### src/rtl/ntable_pkg.sv
// Shared constants and helpers for the nametable scheduler.
// Holds the VGA timing defaults, the NES active window (512x480), the
// 16-column tile group, the 2-cycle fetch lookahead and the tile address
// packing {row, column} used to index the 32x30 nametable.
package ntable_pkg;

  localparam int NT_HTOTAL   = 800;
  localparam int NT_VTOTAL   = 525;
  localparam int NT_ACT_W    = 512;
  localparam int NT_ACT_H    = 480;
  localparam int NT_TILE_W   = 16;
  localparam int NT_FETCH_OFS = 2;

  // Column phase inside a tile group on which the next group is fetched.
  localparam logic [3:0] NT_SLOT_PHASE = 4'(NT_TILE_W - NT_FETCH_OFS);

  // Row-major nametable address: 5-bit tile row, 5-bit tile column.
  function automatic logic [9:0] tile_addr(input logic [4:0] row,
                                           input logic [4:0] tcol);
    return {row, tcol};
  endfunction

endpackage

### src/rtl/ntable_wfifo.sv
// Small synchronous write FIFO holding {addr, data} pairs for the nametable.
// Ports:
//   clk, rst_n            clock, synchronous active-low reset (flushes FIFO)
//   push, push_addr/data  enqueue request (ignored when full)
//   pop                   dequeue head (ignored when empty)
//   head_addr/data        current head entry
//   full, empty, count    occupancy status
module ntable_wfifo #(
  parameter int C_AW        = 10,
  parameter int C_MEMW      = 8,
  parameter int C_FIFO_LOG2 = 2
) (
  input  logic                   clk,
  input  logic                   rst_n,
  input  logic                   push,
  input  logic [C_AW-1:0]        push_addr,
  input  logic [C_MEMW-1:0]      push_data,
  input  logic                   pop,
  output logic [C_AW-1:0]        head_addr,
  output logic [C_MEMW-1:0]      head_data,
  output logic                   full,
  output logic                   empty,
  output logic [C_FIFO_LOG2:0]   count
);

  localparam int DEPTH = 2 ** C_FIFO_LOG2;
  localparam logic [C_FIFO_LOG2:0]   DEPTH_C = (C_FIFO_LOG2 + 1)'(DEPTH);
  localparam logic [C_FIFO_LOG2:0]   CNT_ONE = (C_FIFO_LOG2 + 1)'(1);
  localparam logic [C_FIFO_LOG2-1:0] PTR_ONE = C_FIFO_LOG2'(1);

  logic [C_AW+C_MEMW-1:0] store [DEPTH];
  logic [C_FIFO_LOG2-1:0] wr_ptr;
  logic [C_FIFO_LOG2-1:0] rd_ptr;
  logic                   push_ok;
  logic                   pop_ok;

  assign full    = (count == DEPTH_C);
  assign empty   = (count == '0);
  assign push_ok = push & ~full;
  assign pop_ok  = pop & ~empty;

  assign {head_addr, head_data} = store[rd_ptr];

  always_ff @(posedge clk) begin
    if (!rst_n) begin
      wr_ptr <= '0;
      rd_ptr <= '0;
      count  <= '0;
    end else begin
      if (push_ok) wr_ptr <= wr_ptr + PTR_ONE;
      if (pop_ok)  rd_ptr <= rd_ptr + PTR_ONE;
      unique case ({push_ok, pop_ok})
        2'b10:   count <= count + CNT_ONE;
        2'b01:   count <= count - CNT_ONE;
        default: count <= count;
      endcase
    end
  end

  always_ff @(posedge clk) begin
    if (push_ok) store[wr_ptr] <= {push_addr, push_data};
  end

endmodule

### src/rtl/ntable_sched.sv
// Nametable RAM scheduler: shares the single-port nametable RAM between the
// background tile prefetch (fixed slots) and a buffered write requester.
// Optional build macro: NTSCHED_BLANK_ONLY_EN -- when defined, queued writes
//   are drained only while visible=0; otherwise in any non-fetch cycle.
// Ports:
//   clk, rst_n        clock (one pixel per cycle), synchronous active-low reset
//   visible, col, fila VGA timing inputs
//   tile_q            tile byte for the current 16-column group, to the PPU
//   wr_req/addr/data  write request; wr_ack (combinational) accepts it
//   fifo_cnt          pending write count
//   ram_addr/we/wdata registered RAM controls; ram_rdata read data
module ntable_sched
  import ntable_pkg::*;
#(
  parameter int C_MEMW      = 8,
  parameter int C_AW        = 10,
  parameter int C_FIFO_LOG2 = 2,
  parameter int C_HTOTAL    = NT_HTOTAL,
  parameter int C_VTOTAL    = NT_VTOTAL
) (
  input  logic                 clk,
  input  logic                 rst_n,
  input  logic                 visible,
  input  logic [9:0]           col,
  input  logic [9:0]           fila,
  output logic [C_MEMW-1:0]    tile_q,
  input  logic                 wr_req,
  input  logic [C_AW-1:0]      wr_addr,
  input  logic [C_MEMW-1:0]    wr_data,
  output logic                 wr_ack,
  output logic [C_FIFO_LOG2:0] fifo_cnt,
  output logic [C_AW-1:0]      ram_addr,
  output logic                 ram_we,
  output logic [C_MEMW-1:0]    ram_wdata,
  input  logic [C_MEMW-1:0]    ram_rdata
);

  localparam logic [10:0] HTOT       = 11'(C_HTOTAL);
  localparam logic [10:0] COL_WRAPF  = 11'(C_HTOTAL - NT_FETCH_OFS);
  localparam logic [10:0] ACT_W      = 11'(NT_ACT_W);
  localparam logic [9:0]  ACT_H      = 10'(NT_ACT_H);
  localparam logic [9:0]  VLAST      = 10'(C_VTOTAL - 1);

  logic [10:0]       col_ahead;
  logic              line_wrap;
  logic [9:0]        fila_ahead;
  logic [4:0]        tcol_ahead;
  logic              slot;
  logic [C_AW-1:0]   fetch_addr;
  logic              drain_ok;
  logic              pop;
  logic              fifo_full;
  logic              fifo_empty;
  logic [C_AW-1:0]   head_addr;
  logic [C_MEMW-1:0] head_data;
  logic              fetch_vld_p1;

  // Fetch slot decode, looking at the pixel two cycles ahead.
  always_comb begin
    col_ahead  = {1'b0, col} + 11'(NT_FETCH_OFS);
    line_wrap  = (col_ahead >= HTOT);
    fila_ahead = fila;
    if (line_wrap) fila_ahead = (fila == VLAST) ? '0 : fila + 10'd1;
    // The lookahead is shorter than a tile group, so a wrapped pixel is
    // always inside tile column 0.
    tcol_ahead = line_wrap ? 5'd0 : col_ahead[8:4];
    slot = 1'b0;
    if ((col[3:0] == NT_SLOT_PHASE) && (col_ahead < ACT_W) && (fila < ACT_H))
      slot = 1'b1;
    if (({1'b0, col} == COL_WRAPF) && (fila_ahead < ACT_H))
      slot = 1'b1;
  end

  assign fetch_addr = C_AW'(tile_addr(fila_ahead[8:4], tcol_ahead));

`ifdef NTSCHED_BLANK_ONLY_EN
  assign drain_ok = ~visible;
`else
  logic unused_visible;
  assign drain_ok       = 1'b1;
  assign unused_visible = visible;
`endif

  // Acceptance uses the count before any same-cycle pop.
  assign wr_ack = wr_req & ~fifo_full & rst_n;
  assign pop    = ~slot & ~fifo_empty & drain_ok;

  ntable_wfifo #(
    .C_AW        (C_AW),
    .C_MEMW      (C_MEMW),
    .C_FIFO_LOG2 (C_FIFO_LOG2)
  ) u_wfifo (
    .clk       (clk),
    .rst_n     (rst_n),
    .push      (wr_ack),
    .push_addr (wr_addr),
    .push_data (wr_data),
    .pop       (pop),
    .head_addr (head_addr),
    .head_data (head_data),
    .full      (fifo_full),
    .empty     (fifo_empty),
    .count     (fifo_cnt)
  );

  // Stage p0 -> p1: RAM command issue (fetch wins over a queued write).
  // Stage p1 -> p2: read data of the issued fetch lands in tile_q.
  always_ff @(posedge clk) begin
    if (!rst_n) begin
      ram_addr     <= '0;
      ram_we       <= 1'b0;
      ram_wdata    <= '0;
      tile_q       <= '0;
      fetch_vld_p1 <= 1'b0;
    end else begin
      fetch_vld_p1 <= slot;
      ram_we       <= 1'b0;
      if (slot) begin
        ram_addr <= fetch_addr;
      end else if (pop) begin
        ram_we    <= 1'b1;
        ram_addr  <= head_addr;
        ram_wdata <= head_data;
      end
      if (fetch_vld_p1) tile_q <= ram_rdata;
    end
  end

endmodule

### config.mk
export PLATFORM = asap7
export DESIGN_NAME = ntable_sched
export DESIGN_NICKNAME = d
export VERILOG_FILES = /design/src/rtl/ntable_pkg.sv /design/src/rtl/ntable_wfifo.sv /design/src/rtl/ntable_sched.sv
export SDC_FILE = /design/constraint.sdc
export NUM_CORES = 1
export LEC_CHECK = 0
export BUFFER_PORTS_ARGS = -buffer_cell BUFx2_ASAP7_75t_R
export CORE_MARGIN = 1.5
export CORE_UTILIZATION = 40
export CORNER = BC
export DETAILED_ROUTE_END_ITERATION = 10
export GPL_ROUTABILITY_DRIVEN = 0
export GPL_TIMING_DRIVEN = 0
export SYNTH_ARGS = -nofsm -noshare
export SYNTH_HDL_FRONTEND = slang
export SYNTH_SLANG_ARGS = --single-unit
### constraint.sdc
# times in ps, capacitances in fF
create_clock -name clk -period 287 [get_ports clk]
set_input_delay 14.35 -clock clk [delete_from_list [all_inputs] [get_ports clk]]
set_output_delay 14.35 -clock clk [all_outputs]
set_load 2 [all_outputs]
==> results of run 1 <==
cell families (layout without fill, tap and decap cells):
kind of cell,after synthesis,count (layout),synth area share [%]
buffers and inverters,111,260,8.00
and+or+nand+nor,215,215,26.0
xor gates and xnor gates,12,12,2.62
AOI/OAI and AO/OA,156,156,21.0
DFF,109,109,42.3
power groups by stage:
stage	clock network [mW]	registers (mW)	logic, mW
2_1_floorplan	0	0.944	0.705
3_3_place_gp	0	0.954	0.853
3_5_place_dp	0	0.956	0.858
4_1_cts	0.333	0.932	0.877
5_1_grt	0.350	0.941	0.919
6_report	0.329	0.931	0.876
worst max-delay path: stages, from the launching register on:
cell      delay [ps]
DFFHQNx1          51
NAND2x1           19
OAI21x1           17
OR2x2             21
BUFx2             17
NOR2x1            37
BUFx2             43
NOR2x1            12
AO21x1            17
sequential cells by signal (all words and copies together) (netlist names), named ones only:
register / count
fetch_vld_p1: 1
ram_addr: 10
ram_wdata: 8
ram_we: 1
tile_q: 8
u_wfifo.count: 3
u_wfifo.rd_ptr: 2
u_wfifo.store: 72
u_wfifo.wr_ptr: 2
cell usage after synthesis:
cell,number,share of area (%)
OR2x2,3,0.35
OR5x1,2,0.31
OAI21x1,3,0.47
AND2x2,13,1.5
INVx1,73,4.3
OAI22x1,1,0.19
BUFx3,3,0.35
AO32x1,1,0.16
AO21x1,84,9.8
OA211x2,56,8.7
BUFx2,35,3.4
DFFHQNx1,109,42
AND3x1,19,2.2
OR4x1,10,1.4
AOI211x1,1,0.23
XNOR2x1,3,0.70
NOR2x1,77,9.0
OA22x2,1,0.19
XOR2x2,6,1.3
AND5x1,3,0.47
OA21x2,8,1.1
AND4x1,5,0.68
XNOR2x2,3,0.64
NOR3x1,3,0.64
NAND3x1,2,0.43
OR3x1,15,1.7
AO221x1,1,0.19
NAND2x1,63,7.3
placed cells by master, fill, tap and decap left out, types with 5 or more instances in the layout:
cell type / Yosys / routed
NOR2x1: 77 / 77
BUFx4: 0 / 9
OA21x2: 8 / 8
AO21x1: 84 / 84
INVx1: 73 / 73
DFFHQNx1: 109 / 109
OR4x1: 10 / 10
OR3x1: 15 / 15
AND3x1: 19 / 19
XOR2x2: 6 / 6
AND2x2: 13 / 13
NAND2x1: 63 / 63
BUFx2: 35 / 171
AND4x1: 5 / 5
OA211x2: 56 / 56
timing repair:
action,4_1_cts,5_1_grt
setup endpoints to repair,0,0
hold buffers,53,1
endpoints found under the hold margin,82,1
stage by stage:
| step | setup slack (ps) | power (mW) | cell area (um^2) | hold WS, ps | utilization (%) |
|---|---|---|---|---|---|
| after floorplan | 70.5 | 1.65 | 75.1 | 17.9 | - |
| after global placement | 38.6 | 1.81 | 83.7 | 33.7 | 45.4 |
| after detailed placement | 39.6 | 1.81 | 83.7 | 33.8 | 45.4 |
| after CTS | 50.5 | 2.14 | 89.4 | 0.267 | 48.5 |
| after global routing | 41.6 | 2.21 | 89.5 | 0.270 | 48.5 |
| final | 46.5 | 2.14 | 89.5 | 2.68 | 48.5 |
per-layer routing:
layer  share of wire [%]  up-vias  routed length [um]  global-route usage, %
M1                     -     2287                   -                      -
M2                    43     3006                 727                   17.2
M3                    47      247                 799                   14.8
M4                   7.3       36                 123                   1.54
M5                   2.6        0                  44                   2.16
M6                     0        0                   0                      0
M7                     0        -                   0                      0
area by class of cell:
cell class,instances,area (um^2),share of cell area (%)
buffer,38,2.81,3.15
clock buffer,14,1.60,1.79
clock inverter,2,0.175,0.196
inverter,73,3.19,3.57
multi-input combinational,383,37.3,41.7
sequential,109,31.8,35.5
tap,100,2.92,3.26
timing repair buffer,133,9.70,10.8
worst max-delay path by stage:
stage                          start                    to  slack [ps]
floorplan                     col[1]             flip-flop          70
global placement              col[5]             flip-flop          39
detailed placement            col[5]     u_wfifo.rd_ptr[1]          40
CTS                 u_wfifo.count[0]  u_wfifo.store[1][13]          51
global route        u_wfifo.count[0]  u_wfifo.store[1][12]          42
finish              u_wfifo.count[0]  u_wfifo.store[1][12]          47
==> metrics, run 1 <==
hold depth=4; Die W=16.7 um; Hold Path Class=input port to flip-flop; share of total power in combinational logic=41.0%; Area Overhead vs Synth=19.2%; R2R Path Start=u_wfifo.count[0]; count of cell types in the netlist=28; sequential element share of the synthesized area=42.3%; first-pass GRT wire length=2.68 mm; H-tree Lvls=3; final setup violation count=0; Top Ports=81; dpl hpwl=1.22 mm; drt drc=0; Flop pwr share=43.6%; vias in the first global route=5,435; clock sink count=109; Period Utilization, post-route=83.8%; via count=5,576; first drt pass iteration count=4; Fillers=962; Hold EP=u_wfifo.store[2][7]; slew margin rel.=75.9%; Initial Util=40.7%; fin crit period=240 ps; outcome=complete, no violations; switching share of power=32.7%; Setup Total Neg Slack=0 ps; Worst R2R End=u_wfifo.store[1][12]; total congestion overflow=0; Routed Antenna Nets=0; Cells after Synth=603; FMAX=4160 MHz; GRT Util Overall=7.36%; synthesized net count=653; CTS Buffer Depth=2; I/O Buffers=79; WL/cell=1.99 um; Pwr Density=23,900 nW/um^2; CTS clock-pin slew for the worst setup and hold paths=23 ps; Vias/cell=6.54; worst-margin pin slew=77.2 ps; number of inserted diodes=0; post-CTS resize count=0; static leakage=54.7 nW; setup bufs post-CTS=0; Core Footprint=184 um^2; Sw Pwr=699 uW; Root Driver=BUFx4; CTS tree=built; Non-Filler Instances=852; Synth warnings=1; cts bufs inserted=9; crit start category=flip-flop; Final Hold Vio Count=0; Die Span Y=16.7 um; pin count of the biggest net entering global routing=17; proportion of layout cells with a drive suffix above 1=36.8%; post-synthesis register bit count=109; Die ar.=279 um^2; max_cap viols=0; RSZ-0062 raised after global routing=false; synthesized area=75.1 um^2; clock network fraction of total power=15.4%; Final Skew=3.74 ps; r2r setup slk=47 ps; worst endpoint data arrival time=289 ps; VDD IR-drop max=5.39 mV; worst hold start=wr_data[7]; Max Slew Vio Count=0; DRT iter0 DRCs=150; R2R cell count=8; placed insts=782; syn_area_per_cell=0.124 um^2; # nets final=797; Clock Latency Late Sink=50 ps; worst-path fanout max=10; crit path kind=flip-flop to flip-flop; Rows=50; P_int=1.44 mW; Critical Path RT=336 ps; final wirelength=1.69 mm; Crit. End Element=flip-flop
(Power assumes the default switching activity.)
==> inputs of run 2 (changes only) <==
Clock period 287 ps to 220 ps, I/O delays scaled along.
==> run 2 against run 1 <==
Effect of this change:
- combinational power increased by 31%
- largest power group unchanged
- first-iteration DRC count increased by 16%
- sequential cell count unchanged
- sequential power increased by 31%
- design area increased by 1.9%
- non-clock buffer count increased by 19
- cell count increased by 2.2%
- fmax increased by 10%
- clock skew decreased by 0.060 ps
- critical path type unchanged
- wire length increased by 0.89%
- total power increased by 31%
- highest routed layer unchanged
==> metrics, run 2 (same netlist as run 1, synthesis figures left out) <==
Worst R2R End=u_wfifo.store[1][12]; first drt pass iteration count=4 (unchanged); pin count of the biggest net entering global routing=17 (unchanged); Fillers=967 (+0.52%); R2R Path Start=u_wfifo.count[0]; FMAX=4590 MHz (+10%); Top Ports=81 (unchanged); commonest non-fill, non-tap cell in the layout=BUFx2; worst hold start=wr_addr[9]; number of inserted diodes=0 (unchanged); Final Hold Vio Count=0 (unchanged); Core Footprint=184 um^2 (unchanged); worst-path fanout max=10 (unchanged); design area=91.1 um^2 (+1.9%); placed insts=782 (unchanged); post-route core utilization=49.4% (+0.91 points); Critical Path RT=269 ps (-67 ps); final setup violation count=0 (unchanged); VDD IR-drop max=7.05 mV (+31%); Place WS=-24.1 ps (-63.7 ps); R2R cell count=8 (unchanged); proportion of layout cells with a drive suffix above 1=38.9% (+2.1 points); slowest library cell on the worst path=DFFHQNx2; Vias/cell=6.51 (-0.48%); crit path kind=flip-flop to flip-flop; Die ar.=279 um^2 (unchanged); vias in the first global route=5,528 (+1.7%); Biggest register=u_wfifo.store; via count=5,673 (+1.7%); Pwr Density=30,700 nW/um^2 (+28%); worst-margin pin slew=47.7 ps (-29.5 ps); CP Cell Sequence=NAND2x1, OAI21x1, OR2x2, BUFx2, NOR2x2, BUFx3, NOR2x1, AO21x1; WL/cell=1.96 um (-1.3%); Root Driver=BUFx4; GRT Util Overall=7.45% (+0.088 points); total congestion overflow=0 (unchanged); Non-Filler Instances=871 (+2.2%); Top Registers=u_wfifo.store: 72 flops, ram_addr: 10 flops; setup bufs post-CTS=0 (unchanged); delay of the slowest critical-path stage=52 ps (about the same); first-pass GRT wire length=2.72 mm (+1.4%); hold depth=4 (unchanged); crit start category=flip-flop; RSZ-0062 raised after global routing=true; Rows=50 (unchanged); DRT iter0 DRCs=174 (+16%); fin crit period=218 ps (-22.7 ps); Period Utilization, post-route=99.0% (+15 points); Clock Latency Late Sink=50 ps (about the same); CTS clock-pin slew for the worst setup and hold paths=23 ps (about the same); clock sink count=109 (unchanged); r2r setup slk=2 ps (-44 ps); CTS Buffer Depth=2 (unchanged); Max Slew Vio Count=0 (unchanged); worst endpoint data arrival time=267 ps (-23 ps); Hold Path Class=input port to flip-flop; Crit. End Element=flip-flop; I/O Buffers=79 (unchanged); cts bufs inserted=9 (unchanged); Die Span Y=16.7 um (unchanged); # nets final=816 (+2.4%); Hold EP=u_wfifo.store[1][17]; max_cap viols=0 (unchanged); Die W=16.7 um (unchanged); commonest non-fill, non-tap cells in the layout=184 x BUFx2, 107 x DFFHQNx1, 84 x AO21x1; WHS=3.03 ps (+0.349 ps); outcome=complete, no violations; static leakage=55.9 nW (+2.2%); max reg flops=72 (unchanged); delay-heaviest family, CP=simple AND/OR/NAND/NOR gates; Placed Area=83.7 um^2 (unchanged); dpl hpwl=1.22 mm (unchanged); Final Skew=3.68 ps (-0.0598 ps); drt drc=0 (unchanged); Initial Util=40.7% (unchanged); final wirelength=1.71 mm (+0.89%); CTS tree=built; Routed Antenna Nets=0 (unchanged); setup ws final=2.25 ps (-44.3 ps); slew margin rel.=85.1% (+9.2 points); H-tree Lvls=3 (unchanged); buffers plus inverters on the worst setup path=2 (unchanged); Area Overhead vs Synth=21.4%
## run 2: metrics by stage
| stage | power (mW) | TNS (ps) |
|---|---|---|
| 2_1_floorplan | 2.15 | 0 |
| 6_report | 2.80 | 0 |
| 3_3_place_gp | 2.36 | -693 |
| 5_1_grt | 2.89 | -0.726 |
| 3_5_place_dp | 2.37 | -791 |
| 4_1_cts | 2.80 | 0 |
## run 2: tightest hold or removal path: stages
cell and delay [ps]:
BUFx2 11, BUFx2 13, BUFx2 16, AO21x1 16
## run 2: routing by layer
metal / up-vias / GRT usage (%) / routed length [um]
M7: - / 0 / 0
M6: 0 / 0 / 0
M5: 0 / 2.13 / 42
M4: 36 / 1.52 / 121
M3: 242 / 15.0 / 816
M2: 3071 / 17.4 / 728
M1: 2324 / - / -
## run 2: cell type report
class	count	area [um^2]	share of cell area (%)
Inverter	73	3.19	3.50
Buffer	38	2.96	3.25
Multi-Input combinational cell	383	37.4	41.0
Sequential cell	109	31.8	34.9
Clock inverter	2	0.175	0.192
Tap cell	100	2.92	3.20
Clock buffer	14	1.60	1.76
Timing Repair Buffer	152	11.1	12.2
## run 2: power breakdown
part	leakage (nW)	switching [mW]	internal, mW
clock network	1.40	0.247	0.183
logic	37.9	0.526	0.624
registers	16.6	0.141	1.07
total	55.9	0.914	1.88
## run 2: timing repair
item	4_1_cts	5_1_grt
resized for setup	6	6
hold endpoints to repair	84	2
endpoints found under the setup margin	49	37
hold buffers	71	2
## run 2: worst max-delay path by stage
stage                                start              endpoint  slack [ps]  depth (start not counted)
after floorplan           u_wfifo.count[0]   u_wfifo.store[1][7]           5                          8
after global placement              col[5]             flip-flop         -25                          9
after detailed placement            col[5]     u_wfifo.rd_ptr[1]         -24                          9
after CTS                        flip-flop          ram_wdata[4]           4                          5
after global routing      u_wfifo.count[1]  u_wfifo.store[1][12]        -0.3                          8
final                     u_wfifo.count[0]  u_wfifo.store[1][12]           2                          8
==> inputs of run 3 (changes only) <==
Settings changed: SETUP_SLACK_MARGIN from default to 5.0.
==> run 3 against run 2 <==
Effect of this change:
- non-clock buffer count rose by 4
- design area rose by 0.56%
- cell count rose by 0.46%
- sequential power barely moved
- critical path depth fell by 1
- wire length rose by 0.41%
- register-to-register slack improved by 9 ps
- first-iteration DRC count fell by 11%
- worst hold slack got worse by 0.59 ps
- total power rose by 0.31%
- die area did not move
- sequential cell count did not move
==> metrics, run 3 (same netlist as run 1, synthesis figures left out) <==
I/O Buffers=79 (unchanged); Top Ports=81 (unchanged); commonest non-fill, non-tap cells in the layout=179 x BUFx2, 107 x DFFHQNx1, 84 x AO21x1; worst endpoint data arrival time=258 ps (-9 ps); static leakage=56.5 nW (+1.1%); Initial Util=40.7% (unchanged); crit path kind=flip-flop to flip-flop; # nets final=820 (+0.49%); post-route core utilization=49.7% (+0.28 points); Hold Path Class=input port to flip-flop; Vias/cell=6.50 (-0.19%); setup ws final=11.0 ps (+8.74 ps); WL/cell=1.96 um (about the same); first-pass GRT wire length=2.72 mm (unchanged); max reg flops=72 (unchanged); Clock Latency Late Sink=50 ps (about the same); via count=5,688 (+0.26%); Final Hold Vio Count=0 (unchanged); VDD IR-drop max=7.05 mV (about the same); max_cap viols=0 (unchanged); R2R Path Start=u_wfifo.count[1]; Setup Total Neg Slack=0 ps (unchanged); Register Area=31.8 um^2 (unchanged); Root Driver=BUFx4; Max Slew Vio Count=0 (unchanged); Crit. End Element=flip-flop; dpl hpwl=1.22 mm (unchanged); worst-path fanout max=10 (unchanged); vias in the first global route=5,528 (unchanged); hold depth=4 (unchanged); multi-input logic area=37.4 um^2 (unchanged); Die W=16.7 um (unchanged); GRT Util Overall=7.45% (about the same); Die ar.=279 um^2 (unchanged); Period Utilization, post-route=95.0% (-4.0 points); H-tree Lvls=3 (unchanged); worst-margin pin slew=47.9 ps (+0.258 ps); Routed Antenna Nets=0 (unchanged); slowest library cell on the worst path=DFFHQNx1; CP Cell Sequence=BUFx3, AND3x1, BUFx2, NOR2x1, AND2x2, OR5x1, OA211x2; fin crit period=209 ps (-8.74 ps); FMAX=4780 MHz (+4.2%); delay of the slowest critical-path stage=49 ps (-3 ps); crit start category=flip-flop; R2R cell count=7 (-1); cts bufs inserted=9 (unchanged); Area Overhead vs Synth=22.1%; clock sink count=109 (unchanged); worst hold start=wr_addr[9]; r2r setup slk=11 ps (+9 ps); commonest non-fill, non-tap cell in the layout=BUFx2; Rows=50 (unchanged); CTS tree=built; Core Footprint=184 um^2 (unchanged); outcome=complete, no violations; final setup violation count=0 (unchanged); Critical Path RT=269 ps (about the same); Place WS=-24.1 ps (unchanged); Pwr Density=30,600 nW/um^2 (-0.25%); number of inserted diodes=0 (unchanged); drt drc=0 (unchanged); total congestion overflow=0 (unchanged); DRT iter0 DRCs=154 (-11%); pin count of the biggest net entering global routing=17 (unchanged); Pwr Total=2.81 mW (+0.31%); Die Span Y=16.7 um (unchanged); first drt pass iteration count=4 (unchanged); Final Skew=3.73 ps (+0.0528 ps); CTS Buffer Depth=2 (unchanged); Hold EP=u_wfifo.store[1][17]; proportion of layout cells with a drive suffix above 1=39.2% (+0.32 points); final wirelength=1.72 mm (+0.41%); slew margin rel.=85.0% (about the same); Worst R2R End=u_wfifo.count[2]; Biggest register=u_wfifo.store; Fillers=970 (+0.31%); RSZ-0062 raised after global routing=false; CTS clock-pin slew for the worst setup and hold paths=23 ps (about the same); Top Registers=u_wfifo.store: 72 flops, ram_addr: 10 flops
## run 3: changes by cell type in the layout (fill, tap and decap cells not counted), sizes merged
cell | previous run | this run
BUF | 204 | 208
## run 3: power by group
group          total [mW]  internal (mW)  switching (mW)
Sequential           1.22           1.07           0.140
Clock               0.431          0.183           0.248
Combinational        1.16          0.630           0.529
## run 3: layout make-up
class	count	share of cell area [%]
Multi-Input combinational cell	383	40.8
Inverter	73	3.48
Timing Repair Buffer	156	12.5
Buffer	38	3.40
Clock inverter	2	0.191
Clock buffer	14	1.75
Sequential cell	109	34.7
Tap cell	100	3.18
## run 3: worst max-delay path: cells and delay by family (launching register included)
kind | cells | cell delay, ps
simple gates | 4 | 90
flops | 1 | 49
buf+inv | 2 | 43
compound gates | 1 | 26
## run 3: through the flow
stage	hold WS (ps)	cell area, um^2	std cells
after floorplan	14.6	75.1	603
after global placement	30.4	83.7	782
after detailed placement	30.5	83.7	782
after CTS	0.335	90.9	869
after global routing	0.681	91.6	875
final	2.44	91.6	875
## run 3: worst max-delay path by stage
stage / startpoint / end / slack, ps / cells after the start
finish: u_wfifo.count[1] / u_wfifo.count[2] / 11 / 7
global route: u_wfifo.count[1] / u_wfifo.rd_ptr[0] / 5 / 8
CTS: u_wfifo.count[0] / u_wfifo.store[2][13] / 5 / 8
detailed placement: col[5] / u_wfifo.rd_ptr[1] / -24 / 9
global placement: col[5] / flip-flop / -25 / 9
floorplan: u_wfifo.count[0] / u_wfifo.store[1][7] / 5 / 8
## run 3: metal layers
| metal | up-vias | global-route usage [%] | wire length, um |
|---|---|---|---|
| M5 | 0 | 2.13 | 42 |
| M1 | 2332 | - | - |
| M7 | - | 0 | 0 |
| M6 | 0 | 0 | 0 |
| M3 | 251 | 15.0 | 817 |
| M2 | 3069 | 17.4 | 732 |
| M4 | 36 | 1.52 | 122 |
## run 3: what timing repair did
action | in CTS | in global routing
endpoints found under the setup margin | 59 | 72
pin swaps | 0 | 0
setup buffers | 0 | 4
hold endpoints to repair | 84 | 2
hold buffers | 71 | 2
resized for setup | 7 | 13
